File: src/rtl/snake_pkg.sv
// Shared types and constants for the screen sequencer and display_game.
package snake_pkg;

  typedef enum logic [2:0] {
    IDLE,
    CLEAR,
    START,
    PLAY,
    OVER_FILL,
    OVER_HOLD
  } seq_state_t;

  localparam int unsigned SCR_W_DEF = 160;
  localparam int unsigned SCR_H_DEF = 120;

  localparam int unsigned X_W   = 8;
  localparam int unsigned Y_W   = 7;
  localparam int unsigned COL_W = 3;
  localparam int unsigned CNT_W = 8;

  localparam logic [COL_W-1:0] COL_BLACK = 3'b000;
  localparam logic [COL_W-1:0] COL_RED   = 3'b100;

endpackage

File: src/rtl/screen_fill.sv
// Column-major rectangle sweeper: fy runs fastest, fx advances on each fy wrap.
module screen_fill
  import snake_pkg::*;
#(
  parameter int unsigned W = SCR_W_DEF,
  parameter int unsigned H = SCR_H_DEF
) (
  input  logic             clk,
  input  logic             rst,
  input  logic             restart,
  input  logic             go,
  input  logic [COL_W-1:0] colour,
  output logic [X_W-1:0]   x,
  output logic [Y_W-1:0]   y,
  output logic [COL_W-1:0] pix_colour,
  output logic             plot,
  output logic             last
);

  localparam logic [X_W-1:0] X_LAST = X_W'(W - 1);
  localparam logic [Y_W-1:0] Y_LAST = Y_W'(H - 1);

  logic [X_W-1:0] fx;
  logic [Y_W-1:0] fy;

  // Sweep position; wraps to (0,0) after the final pixel so the next sweep starts clean.
  always_ff @(posedge clk) begin
    if (rst || restart) begin
      fx <= '0;
      fy <= '0;
    end else if (go) begin
      if (fy == Y_LAST) begin
        fy <= '0;
        fx <= last ? '0 : fx + X_W'(1);
      end else begin
        fy <= fy + Y_W'(1);
      end
    end
  end

  assign last       = (fx == X_LAST) && (fy == Y_LAST);
  assign x          = fx;
  assign y          = fy;
  assign pix_colour = colour;
  assign plot       = go;

endmodule

File: src/rtl/screen_sequencer.sv
// Frame sequencer between display_game and the VGA adapter: clear, play, game-over fill/hold.
module screen_sequencer
  import snake_pkg::*;
#(
  parameter int unsigned      SCR_W     = SCR_W_DEF,
  parameter int unsigned      SCR_H     = SCR_H_DEF,
  parameter logic [COL_W-1:0] BG_COLOUR = COL_BLACK,
  parameter logic [COL_W-1:0] GO_COLOUR = COL_RED,
  parameter int unsigned      GO_HOLD   = 1024
) (
  input  logic             clk,
  input  logic             rst_n,
  input  logic             run,
  input  logic             game_done,
  input  logic [X_W-1:0]   game_x,
  input  logic [Y_W-1:0]   game_y,
  input  logic [COL_W-1:0] game_colour,
  input  logic             game_plot,
  output logic             game_start,
  output logic [X_W-1:0]   vga_x,
  output logic [Y_W-1:0]   vga_y,
  output logic [COL_W-1:0] vga_colour,
  output logic             vga_plot,
  output logic             busy,
  output logic [CNT_W-1:0] games_played
);

  localparam int unsigned          HOLD_W    = $clog2(GO_HOLD) + 1;
  localparam logic [HOLD_W-1:0]    HOLD_LAST = HOLD_W'(GO_HOLD - 1);

  seq_state_t        state;
  seq_state_t        state_next;
  logic [HOLD_W-1:0] hold;
  logic [HOLD_W-1:0] hold_next;
  logic [CNT_W-1:0]  games;
  logic [CNT_W-1:0]  games_next;

  logic              fill_restart;
  logic              fill_go;
  logic [COL_W-1:0]  fill_colour;
  logic [X_W-1:0]    fill_x;
  logic [Y_W-1:0]    fill_y;
  logic [COL_W-1:0]  fill_pix_colour;
  logic              fill_plot;
  logic              fill_last;

  screen_fill #(
    .W(SCR_W),
    .H(SCR_H)
  ) u_fill (
    .clk        (clk),
    .rst        (rst_n),
    .restart    (fill_restart),
    .go         (fill_go),
    .colour     (fill_colour),
    .x          (fill_x),
    .y          (fill_y),
    .pix_colour (fill_pix_colour),
    .plot       (fill_plot),
    .last       (fill_last)
  );

  // State, hold timer and game counter registers.
  always_ff @(posedge clk) begin
    if (rst_n) begin
      state <= IDLE;
      hold  <= '0;
      games <= '0;
    end else begin
      state <= state_next;
      hold  <= hold_next;
      games <= games_next;
    end
  end

  // Next-state logic and Moore outputs; only PLAY forwards the game's pixel stream.
  always_comb begin
    state_next   = state;
    hold_next    = hold;
    games_next   = games;
    fill_restart = 1'b0;
    fill_go      = 1'b0;
    fill_colour  = BG_COLOUR;
    game_start   = 1'b0;
    vga_x        = '0;
    vga_y        = '0;
    vga_colour   = BG_COLOUR;
    vga_plot     = 1'b0;

    case (state)
      IDLE: begin
        if (run) begin
          fill_restart = 1'b1;
          state_next   = CLEAR;
        end
      end
      CLEAR: begin
        fill_go    = 1'b1;
        vga_x      = fill_x;
        vga_y      = fill_y;
        vga_colour = fill_pix_colour;
        vga_plot   = fill_plot;
        if (fill_last) state_next = START;
      end
      START: begin
        game_start = 1'b1;
        state_next = PLAY;
      end
      PLAY: begin
        vga_x      = game_x;
        vga_y      = game_y;
        vga_colour = game_colour;
        vga_plot   = game_plot;
        if (game_done) begin
          games_next   = games + CNT_W'(1);
          fill_restart = 1'b1;
          state_next   = OVER_FILL;
        end
      end
      OVER_FILL: begin
        fill_go     = 1'b1;
        fill_colour = GO_COLOUR;
        vga_x       = fill_x;
        vga_y       = fill_y;
        vga_colour  = fill_pix_colour;
        vga_plot    = fill_plot;
        if (fill_last) begin
          hold_next  = '0;
          state_next = OVER_HOLD;
        end
      end
      OVER_HOLD: begin
        hold_next = hold + HOLD_W'(1);
        if (hold == HOLD_LAST) begin
          hold_next = '0;
          if (run) begin
            fill_restart = 1'b1;
            state_next   = CLEAR;
          end else begin
            state_next = IDLE;
          end
        end
      end
      default: state_next = IDLE;
    endcase
  end

  assign busy         = (state != IDLE);
  assign games_played = games;

endmodule

File: config.mk
export PLATFORM = asap7
export DESIGN_NAME = screen_sequencer
export DESIGN_NICKNAME = d
export VERILOG_FILES = /design/src/rtl/snake_pkg.sv /design/src/rtl/screen_fill.sv /design/src/rtl/screen_sequencer.sv
export SDC_FILE = /design/constraint.sdc
export NUM_CORES = 1
export LEC_CHECK = 0
export BUFFER_PORTS_ARGS = -buffer_cell BUFx3_ASAP7_75t_R
export CORE_UTILIZATION = 51
export CORNER = BC
export CTS_BUF_LIST = BUFx8_ASAP7_75t_R
export CTS_CLUSTER_SIZE = 30
export DETAILED_ROUTE_END_ITERATION = 16
export PLACE_DENSITY = 0.78
export SLEW_MARGIN = 25
export SYNTH_ARGS = -nofsm -noshare
export SYNTH_HDL_FRONTEND = slang
export SYNTH_SLANG_ARGS = --single-unit
File: constraint.sdc
# times in ps, capacitances in fF
create_clock -name clk -period 220 [get_ports clk]
set_input_delay 11 -clock clk [delete_from_list [all_inputs] [get_ports clk]]
set_output_delay 11 -clock clk [all_outputs]
set_load 2 [all_outputs]
File: asap7_excerpts/config.mk
# Excerpt of asap7/config.mk
# The design's config.mk overrides what is set with ?=.
export DONT_USE_CELLS          = *x1p*_ASAP7* *xp*_ASAP7*
export DONT_USE_CELLS          += SDF* ICG*
export MIN_ROUTING_LAYER       ?= M2
export MIN_CLK_ROUTING_LAYER   ?= M4
export MAX_ROUTING_LAYER       ?= M7
File: asap7_excerpts/tech.lef
# Excerpt of asap7/lef/asap7_tech_1x_201209.lef
LAYER M1
  TYPE ROUTING ;
  DIRECTION VERTICAL ;
  PITCH 0.036 ;
  WIDTH 0.018 ;
END M1
LAYER M2
  TYPE ROUTING ;
  DIRECTION HORIZONTAL ;
  WIDTH 0.018 ;
  PITCH 0.045 0.036 ;
END M2
LAYER M3
  TYPE ROUTING ;
  DIRECTION VERTICAL ;
  PITCH 0.036 ;
  WIDTH 0.018 ;
END M3
LAYER M4
  TYPE ROUTING ;
  DIRECTION HORIZONTAL ;
  PITCH 0.048 ;
  WIDTH 0.024 ;
END M4
LAYER M5
  TYPE ROUTING ;
  DIRECTION VERTICAL ;
  PITCH 0.048 ;
  WIDTH 0.024 ;
END M5
LAYER M6
  TYPE ROUTING ;
  DIRECTION HORIZONTAL ;
  PITCH 0.064 ;
  WIDTH 0.032 ;
END M6
LAYER M7
  TYPE ROUTING ;
  DIRECTION VERTICAL ;
  PITCH 0.064 ;
  WIDTH 0.032 ;
  TYPE ROUTING ;
  DIRECTION VERTICAL ;
END M7
# Excerpt of asap7/lef/asap7sc7p5t_28_R_1x_220121a.lef
SITE asap7sc7p5t
  CLASS CORE ;
  SIZE 0.054 BY 0.270 ;
END asap7sc7p5t
File: asap7_excerpts/setRC.tcl
# Excerpt of asap7/setRC.tcl
# Resistance in kohm and capacitance in fF, per um of wire. Final timing uses extracted values instead.
set_layer_rc -layer M2 -resistance 4.62311E-02 -capacitance 1.84542E-01
set_layer_rc -layer M3 -resistance 3.63251E-02 -capacitance 1.53955E-01
set_layer_rc -layer M4 -resistance 2.03083E-02 -capacitance 1.89434E-01
set_layer_rc -layer M5 -resistance 1.93005E-02 -capacitance 1.71593E-01
set_layer_rc -layer M6 -resistance 1.18619E-02 -capacitance 1.76146E-01
set_layer_rc -layer M7 -resistance 1.25311E-02 -capacitance 1.47030E-01
set_wire_rc -signal -resistance 3.23151E-02 -capacitance 1.73323E-01
set_wire_rc -clock -resistance 5.13971E-02 -capacitance 1.44549E-01
File: asap7_excerpts/cells.lib
/* An excerpt, not the whole library; the values are those that the flow read. Cells: for some kinds
   of gate, the type with the most instances after synthesis. Some cells of the worst setup path
   after synthesis are included. Delay tables are given for some arcs of that path. The other tables
   are samples, cut to their first index points. All files have the units and conditions of the
   first. Everything else is left out. */
/* asap7/lib/NLDM/asap7sc7p5t_INVBUF_RVT_FF_nldm_220122.lib.gz */
library (asap7sc7p5t_INVBUF_RVT_FF_nldm_211120) {
  delay_model : table_lookup;
  capacitive_load_unit (1,ff);
  leakage_power_unit : "1pW";
  time_unit : "1ps";
  voltage_unit : "1V";
  input_threshold_pct_fall : 50;
  input_threshold_pct_rise : 50;
  nom_temperature : 0;
  nom_voltage : 0.77;
  output_threshold_pct_fall : 50;
  output_threshold_pct_rise : 50;
  slew_lower_threshold_pct_fall : 10;
  slew_lower_threshold_pct_rise : 10;
  slew_upper_threshold_pct_fall : 90;
  slew_upper_threshold_pct_rise : 90;
  operating_conditions (PVT_0P77V_0C) {
    process : 1;
    temperature : 0;
    voltage : 0.77;
  }
  power_lut_template (power_template_7x7_x1) {
    variable_1 : input_transition_time;
    variable_2 : total_output_net_capacitance;
  }
  cell (INVx1_ASAP7_75t_R) {
    area : 0.04374;
    leakage_power () {
      value : 32.6162;
    }
    pin (Y) {
      direction : output;
      function : "!A";
      max_capacitance : 46.08;
      internal_power () {
        related_pin : "A";
        rise_power (power_template_7x7_x1) {
          index_1 ("5, 10, 20");
          index_2 ("0.72, 1.44, 2.88");
          values ( \
            "0.156114, 0.160783, 0.164614", \
            "0.150311, 0.153121, 0.155965", \
            "0.152338, 0.153436, 0.154352" \
          );
        }
      }
    }
    pin (A) {
      direction : input;
      capacitance : 0.683716;
    }
  }
}
/* asap7/lib/NLDM/asap7sc7p5t_OA_RVT_FF_nldm_211120.lib.gz */
library (asap7sc7p5t_OA_RVT_FF_nldm_211120) {
  lu_table_template (delay_template_7x7_x1) {
    variable_1 : input_net_transition;
    variable_2 : total_output_net_capacitance;
  }
  cell (OA21x2_ASAP7_75t_R) {
    area : 0.10206;
    pin (Y) {
      direction : output;
      function : "(A1 * B) + (A2 * B)";
      max_capacitance : 92.16;
      timing () {
        related_pin : "A2";
        timing_sense : positive_unate;
        timing_type : combinational;
        cell_fall (delay_template_7x7_x1) {
          index_1 ("5, 10, 20, 40, 80, 160, 320");
          index_2 ("1.44, 2.88, 5.76, 11.52, 23.04, 46.08, 92.16");
          values ( \
            "16.8908, 19.3758, 23.4994, 30.7403, 44.3639, 71.1847, 124.669", \
            "18.2879, 20.7219, 24.8418, 32.0861, 45.7278, 72.5619, 126.048", \
            "21.2878, 23.7336, 27.8441, 35.063, 48.6815, 75.5031, 128.989", \
            "25.9783, 28.526, 32.736, 40.0696, 53.6931, 80.4713, 133.941", \
            "32.7493, 35.4234, 39.6951, 47.078, 60.8561, 87.7316, 141.215", \
            "42.1868, 45.1017, 49.6483, 57.189, 70.8879, 97.8209, 151.503", \
            "55.9443, 59.1944, 64.178, 72.1613, 86.1501, 112.922, 166.247" \
          );
        }
      }
    }
    pin (A1) {
      direction : input;
      capacitance : 0.618357;
    }
    pin (A2) {
      direction : input;
      capacitance : 0.64849;
    }
    pin (B) {
      direction : input;
      capacitance : 0.636321;
    }
  }
}
/* asap7/lib/NLDM/asap7sc7p5t_SIMPLE_RVT_FF_nldm_211120.lib.gz */
library (asap7sc7p5t_SIMPLE_RVT_FF_nldm_250407) {
  lu_table_template (delay_template_7x7) {
    variable_1 : input_net_transition;
    variable_2 : total_output_net_capacitance;
  }
  cell (AND2x2_ASAP7_75t_R) {
    area : 0.08748;
    cell_leakage_power : 91.3895;
    leakage_power () {
      value : 91.3895;
    }
    pin (Y) {
      direction : output;
      function : "(A * B)";
      max_capacitance : 92.16;
    }
    pin (A) {
      direction : input;
      capacitance : 0.565527;
    }
    pin (B) {
      direction : input;
      capacitance : 0.577011;
    }
  }
  cell (OR5x1_ASAP7_75t_R) {
    area : 0.11664;
    pin (Y) {
      direction : output;
      function : "(A) + (B) + (C) + (D) + (E)";
      max_capacitance : 46.08;
      timing () {
        related_pin : "E";
        timing_sense : positive_unate;
        timing_type : combinational;
        cell_fall (delay_template_7x7) {
          index_1 ("5, 10, 20, 40, 80, 160, 320");
          index_2 ("0.72, 1.44, 2.88, 5.76, 11.52, 23.04, 46.08");
          values ( \
            "31.5083, 34.6834, 39.835, 48.3359, 63.0679, 90.3514, 143.77", \
            "32.3439, 35.5111, 40.6736, 49.1681, 63.9006, 91.1815, 144.6", \
            "33.7983, 36.968, 42.1233, 50.6051, 65.3382, 92.6386, 146.06", \
            "36.176, 39.3605, 44.5211, 53.0345, 67.7755, 95.0875, 148.482", \
            "39.1863, 42.4702, 47.7857, 56.4203, 71.3412, 98.781, 152.188", \
            "43.464, 46.8916, 52.3713, 61.2829, 76.4368, 104.05, 157.606", \
            "50.9656, 54.6716, 60.5459, 69.905, 85.5438, 113.487, 167.243" \
          );
        }
      }
    }
    pin (A) {
      direction : input;
      capacitance : 0.56734;
    }
    pin (B) {
      direction : input;
      capacitance : 0.522478;
    }
    pin (C) {
      direction : input;
      capacitance : 0.520474;
    }
    pin (D) {
      direction : input;
      capacitance : 0.52088;
    }
    pin (E) {
      direction : input;
      capacitance : 0.561649;
    }
  }
}
/* asap7/lib/NLDM/asap7sc7p5t_SEQ_RVT_FF_nldm_220123.lib */
library (asap7sc7p5t_SEQ_RVT_FF_nldm_220123) {
  power_lut_template (passive_power_template_7x1) {
    variable_1 : input_transition_time;
  }
  cell (DFFHQNx1_ASAP7_75t_R) {
    area : 0.2916;
    leakage_power () {
      value : 150.698;
    }
    pin (QN) {
      direction : output;
      function : "IQN";
      max_capacitance : 46.08;
    }
    pin (CLK) {
      direction : input;
      capacitance : 0.52201;
      internal_power () {
        when : "(!D * !QN)";
        fall_power (passive_power_template_7x1) {
          index_1 ("5, 10, 20");
          values ( \
            "0.729938, 0.724046, 0.718802" \
          );
        }
      }
    }
    pin (D) {
      direction : input;
      capacitance : 0.62135;
    }
    ff (IQN,IQNN) {
      clocked_on : "CLK";
      next_state : "!D";
    }
  }
}
# After elaboration in Yosys (flattened, before gate mapping)

Cells that the tools add are included.

Add/sub/neg operators: 4
Eq/ne operators: 13
Muxes and demuxes: 23
Reductions and logical operators: 10

Operator list:

| kind                                                                     | count |
|---|---|
| 11-bit two-way mux                                                       | 2 |
| 11-bit one-hot mux with 2 select lines                                   | 1 |
| 3-bit two-way mux                                                        | 6 |
| 3-bit one-hot mux with 6 select lines                                    | 1 |
| 8-bit by 1-bit adder with 8-bit output (second input constant)           | 2 |
| 8-bit one-hot mux with 2 select lines                                    | 1 |
| 7-bit one-hot mux with 2 select lines                                    | 1 |
| 11-bit by 1-bit adder with 11-bit output (second input constant)         | 1 |
| 11-bit by 10-bit == test with 1-bit output (second input constant)       | 1 |
| 8-bit == test (second input constant)                                    | 1 |
| 8-bit two-way mux                                                        | 1 |
| 7-bit by 1-bit adder with 7-bit output (second input constant)           | 1 |
| 7-bit == test (second input constant)                                    | 1 |
| 7-bit two-way mux                                                        | 1 |
| 3-bit by 2-bit == test with 1-bit output (second input constant)         | 2 |
| 3-bit == test (second input constant)                                    | 2 |
| 1-bit two-way mux                                                        | 6 |
| 2-bit inequality test (second input constant)                            | 3 |
| 3-bit one-hot mux with 2 select lines                                    | 1 |
| 2-bit AND reduction                                                      | 3 |
| 5-bit AND reduction                                                      | 1 |
| 2-bit by 1-bit inequality test with 1-bit output (second input constant) | 2 |
| 3-bit by 1-bit == test with 1-bit output (second input constant)         | 1 |
| 3-bit logical NOT                                                        | 1 |
| other kinds (7)                                                          | 7 |

Flip-flop bits (word level): 37
Input bits: 23
Output and inout bits: 29
Logic and storage cells: 55

# Depth between registers and ports, before layout

Depth after elaboration: 4
Mapped depth: 6
Depth with buffers taken out: 5

# Hierarchy

From an unflattened synthesis, not the netlist that was laid out.

Cells, all modules: 286
Area, all modules: 35.429 um2

Modules (own cells, without submodules):

| module           | instances | cells each | area each (um2) | sequential area each (um2) |
|---|---|---|---|---|
| screen_sequencer | 1         | 180        | 22.118          | 6.415 |
| screen_fill      | 1         | 106        | 13.312          | 4.374 |

# Worst setup path before layout

OpenSTA, ideal clock, no wires.

Path kind: flip-flop to flip-flop
From: register u_fill.fx[1], in the netlist u_fill.x[1]
To: register hold[8]
Setup time: 15.0 ps
Data arrival time: 206.0 ps
Required time: 205.0 ps
Path slack: -1.0 ps
Cell stages (with the launch flop): 7
Buffers on the path: 1
Clock period less this slack: 221.0 ps
Cells stage by stage: DFFHQNx1 > OR5x1 > OR4x2 > OA21x2 > BUFx6f > OR5x1 > AOI21x1

Word-level cells in the longest chain between the ends: 4

Ends and longest elaborated chain:

| item                                                              | RTL line               | source |
|---|---|---|
| from (decl)                                                       | screen_fill.sv:23      | `logic [X_W-1:0] fx;` |
| from (signal assigned)                                            | screen_fill.sv:34      | `fx <= last ? '0 : fx + X_W'(1);` |
| 8-bit == test                                                     | screen_fill.sv:41      | `assign last = (fx == X_LAST) && (fy == Y_LAST);` |
| 1-bit logical AND                                                 | screen_fill.sv:41      |  |
| 2-bit by 1-bit inequality test with 1-bit output (no source line) | --                     |  |
| 2-bit AND reduction (no source line)                              | --                     |  |
| to (signal assigned)                                              | screen_sequencer.sv:71 | `hold <= hold_next;` |
| to (decl)                                                         | screen_sequencer.sv:33 | `logic [HOLD_W-1:0] hold;` |

No other way between the ends.
A chain may end at the register's enable or synchronous reset.

# Worst setup path after layout

From: register state[0]
To: output port vga_y[0]

Word-level cells in the longest chain between the ends: 3
Elaborated cells on any way between the ends: 5
Classes of those cells: eq/ne: 3; mux: 1; reduce/logical: 1

Ends and longest elaborated chain:

| item                                                                             | RTL line               | source |
|---|---|---|
| from (decl)                                                                      | screen_sequencer.sv:31 | `seq_state_t state;` |
| from (signal assigned)                                                           | screen_sequencer.sv:70 | `state <= state_next;` |
| 3-bit == test / 3-bit by 1-bit == test with 1-bit output (equally long branches) | screen_sequencer.sv:90 | `case (state)` |
| 2-bit OR reduction (no source line)                                              | --                     |  |
| 7-bit one-hot mux with 2 select lines (*)                                        | screen_sequencer.sv:90 |  |
| to (decl)                                                                        | screen_sequencer.sv:21 | `output logic [Y_W-1:0] vga_y,` |

Every way passes the cells marked *; elsewhere a longest branch is shown, timed or not.

# Use of the excerpt's cells after synthesis

Instances and area:

| cell type        | count | area (um2) |
|---|---|---|
| DFFHQNx1         | 37    | 10.789 |
| INVx1            | 36    | 1.575 |
| AND2x2           | 18    | 1.575 |
| OR5x1            | 9     | 1.050 |
| OA21x2           | 6     | 0.612 |
| other types (26) | 136   | 14.857 |
| all cells        | 242   | 30.458 |

# Slew, load and delay along the worst setup path after synthesis

OpenSTA, ideal clock, no wires.

Path kind: flip-flop to flip-flop
Launch clock arrival: 0.0 ps

Arc by arc:

| cell type | pins      | transitions  | input transition (ps) | fanout | output load (fF) | arc delay (ps) | output arrival (ps) |
|---|---|---|---|---|---|---|---|
| DFFHQNx1  | CLK -> QN | rise -> fall | 0.0                   | 5      | 3.76             | 42.7           | 42.7 |
| OR5x1     | E -> Y    | fall -> fall | 28.9                  | 3      | 1.83             | 39.4           | 82.2 |
| OR4x2     | D -> Y    | fall -> fall | 17.4                  | 4      | 3.50             | 37.9           | 120.1 |
| OA21x2    | A2 -> Y   | fall -> fall | 17.6                  | 5      | 3.81             | 24.3           | 144.4 |
| BUFx6f    | A -> Y    | fall -> fall | 14.0                  | 10     | 9.93             | 18.2           | 162.6 |
| OR5x1     | E -> Y    | fall -> fall | 12.0                  | 1      | 1.09             | 34.3           | 196.9 |
| AOI21x1   | A2 -> Y   | fall -> rise | 13.6                  | 1      | 0.62             | 9.1            | 206.0 |

Data arrival time: 206.0 ps
Required time: 205.0 ps
Path slack: -1.0 ps

==> impl_results.md <==
* Area Growth Syn to Fin at 26.5%
* Final Util at 0.665
* Synth area leaders: DFFHQNx1 (35%), AO32x1 (6.1%), XNOR2x2 (5.3%), AND2x2 (5.2%), INVx1 (5.2%)
* Post-route ant nets at 0
* RSZ-0062 raised after global routing: false
* WP data arrival at 203 ps
* Crit start category: flip-flop
* Hpwl dp at 468 um
* Library cells used by synthesis at 31
* CP max FO at 19
* Int Power at 0.531 mW
* Largest net degree at the start of global routing at 20
* WP buf/inv at 3
* I/O Pins at 52
* Largest area contributor in the netlist: DFFHQNx1
* Max Fclk at 4.68 GHz
* Final worst path period need at 214 ps
* Worst path top cell family by delay: buffers and inverters
* Critical path's slowest cell: DFFHQNx1
* Fin crit share at 0.971
* Starting DRT DRC Count at 47
* Routed vias at 2497
* Pwr/cell area at 20700 mW/mm2
* WS Path Type: reg2out
* Stages on worst setup path at 5
* Fin area at 38.5 um2
* Status: completed
* Yosys top cell area share at 0.354
* First-pass GRT wire length at 1030 um
* IO buf count at 51
* Initial Utilization at 0.525
* #FFs+latches synth at 37
* DIE HEIGHT at 9.73 um
* CTS clk-pin slew, worst paths at 11 ps
* GRT Residual Overflow at 0
* Leak pwr at 26.8 nW
* Final hold violations at 0
* Hold depth at 4
* Final Max Slew Viols at 0
* Synthesized Nets at 265
* Worst hold margin at 2.55 ps
* Async S/R FF share, synth at 0
* Switching share of power at 0.334
* Synth Flop Type: DFFHQNx1
* Nets at 333
* Synth warnings at 1
* Max IR drop VDD at 5.94 mV
* DRT Wirelength at 616 um
* Htree depth at 2
* Clk buf depth at 2
* Die width at 9.73 um
* Row count at 28
* Comb pwr share at 0.382
* GP Congestion at 0.542
* Slew @ Worst Pin at 75.9 ps
* Post-Route Skew at 1.69 ps
* Post-CTS Setup Bufs at 0
* CP endpoint kind: primary output
* Filler cells at 313
* Die area at 94.6 um2
* Placed Instance Area at 37.2 um2
* GRT Overall Usage at 0.0819
* Clock net sink count at 37
* Worst rel slew slack at 0.763
* Gate Count Post-Synth at 242
* WL/cell at 1.68 um
* Clock Latency Late Sink at 36 ps
* Drt pass-1 iters at 4
* CP Data Required Time at 209 ps
* Layout cell share with drive strength beyond 1 at 0.419
* N_diodes at 0
* Final setup viols at 0
* Crit path top cell by count: BUFx3
* Clk network pwr share at 0.263
* Overall power at 0.797 mW
* Slowest Stage Delay on Critical Path at 41 ps
* Sequential-to-total area share from yosys stat at 0.354
* Reg2Reg Depth at 5
* Max Cap Violations at 0
* Average size of a mapped cell at 0.126 um2
* HP Class: in2reg
* DRC Markers at 0
* Vias in the first global route at 2384
* Avg Vias per Cell at 6.82
* Fin Setup TNS at 0 ps
* CTS tree: built
* Post-Syn Area at 30.5 um2
* Core area at 58.0 um2
* Psw at 0.266 mW
* CTS buffer count at 5
* Register share of total power at 0.355
* CP Cell Sequence: BUFx3 > INVx1 > AND3x4 > AO32x1 > BUFx3
* CTS root buffer: BUFx8
[worst paths after layout]
kind / start / endpoint / slack (ps)
setup reg to reg: u_fill.x[2] / hold[8] / 12
setup / recovery: state[0] / vga_y[0] / 6
hold reg to reg: hold[3] / hold[3] / 39
hold / removal: rst_n / state[2] / 3
[metal layers]
metal | routed length [um] | up-vias | part of all wire | GRT usage
M1 | - | 1005 | - | -
M2 | 236 | 1296 | 0.38 | 0.179
M3 | 291 | 148 | 0.47 | 0.156
M4 | 54 | 46 | 0.088 | 0.0321
M5 | 31 | 2 | 0.050 | 0.0321
M6 | 2 | 0 | 0.0032 | 0
M7 | 0 | - | 0 | 0
[cell usage after synthesis (8+ instances only)]
cell type and number:
DFFHQNx1 37, INVx1 36, AND2x2 18, AND3x1 17, AO32x1 16, OAI21x1 12, NAND2x1 11, XNOR2x2 10
AO21x1 9, OR4x1 9, OR5x1 9, OR3x1 8
[timing repair]
item                                    4_1_cts  5_1_grt
gates resized for setup                       1        1
pin swaps                                     0        0
hold buffers                                  2        0
endpoints found under the setup margin       19       16
hold endpoints to repair                      1        0
[layout by cell type, fill, tap and decap left out, drive strengths merged, types with 2 or more instances in the layout]
master,instances
OAI21,12
AO21,9
INV,37
NAND2,11
BUF,77
AND5,3
AND3,17
DFFHQN,37
XNOR2,10
OR3,13
AND4,2
OA211,5
NOR2,3
AO32,16
AOI21,4
OA21,6
OR2,4
OR4,10
AND2,18
OR5,9
[power groups by stage]
stage / combinational [mW] / sequential [mW] / clock (mW)
after global placement: 0.300 / 0.290 / 0
after detailed placement: 0.302 / 0.291 / 0
final: 0.305 / 0.283 / 0.209
after floorplan: 0.243 / 0.292 / 0
after global routing: 0.318 / 0.284 / 0.217
after CTS: 0.303 / 0.283 / 0.210
[worst reg2reg max path, delay by kind of cell, from the launching register on]
family / cells / stage delay (ps)
AND/OR/NAND/NOR: 3 / 117
AO/OA/AOI/OAI: 2 / 44
flip-flops: 1 / 38
[cell type report]
class                      count  area, um2  share of cell area
sequential                    37       10.8               0.280
inverter                      36       1.57              0.0409
clock inverter                 1     0.0437             0.00114
tap                           56       1.63              0.0424
clock buffer                   6       1.05              0.0272
multi-input combinational    159       17.3               0.448
timing repair buffer          71       6.18               0.160
[state kept, by name (all words and copies together), names as in the netlist]
register and flops:
hold 11, u_fill.y 7, u_fill.x 8, state 3
games_played 8
[per-stage QoR]
step           std cells  worst slack, ps
2_1_floorplan        242            0.452
3_3_place_gp         357             13.9
3_5_place_dp         357             11.6
4_1_cts              366             3.69
5_1_grt              366             1.48
6_report             366             6.45
[logic make-up after synthesis]
| kind of cell | count (synthesis) | share of synthesized area |
|---|---|---|
| flip-flops | 37 | 0.354 |
| XOR/XNOR | 11 | 0.0579 |
| AO/OA/AOI/OAI | 57 | 0.217 |
| buffers and inverters | 46 | 0.0828 |
| AND/OR/NAND/NOR | 91 | 0.288 |
Note: power is estimated with default switching activity, not from simulation.
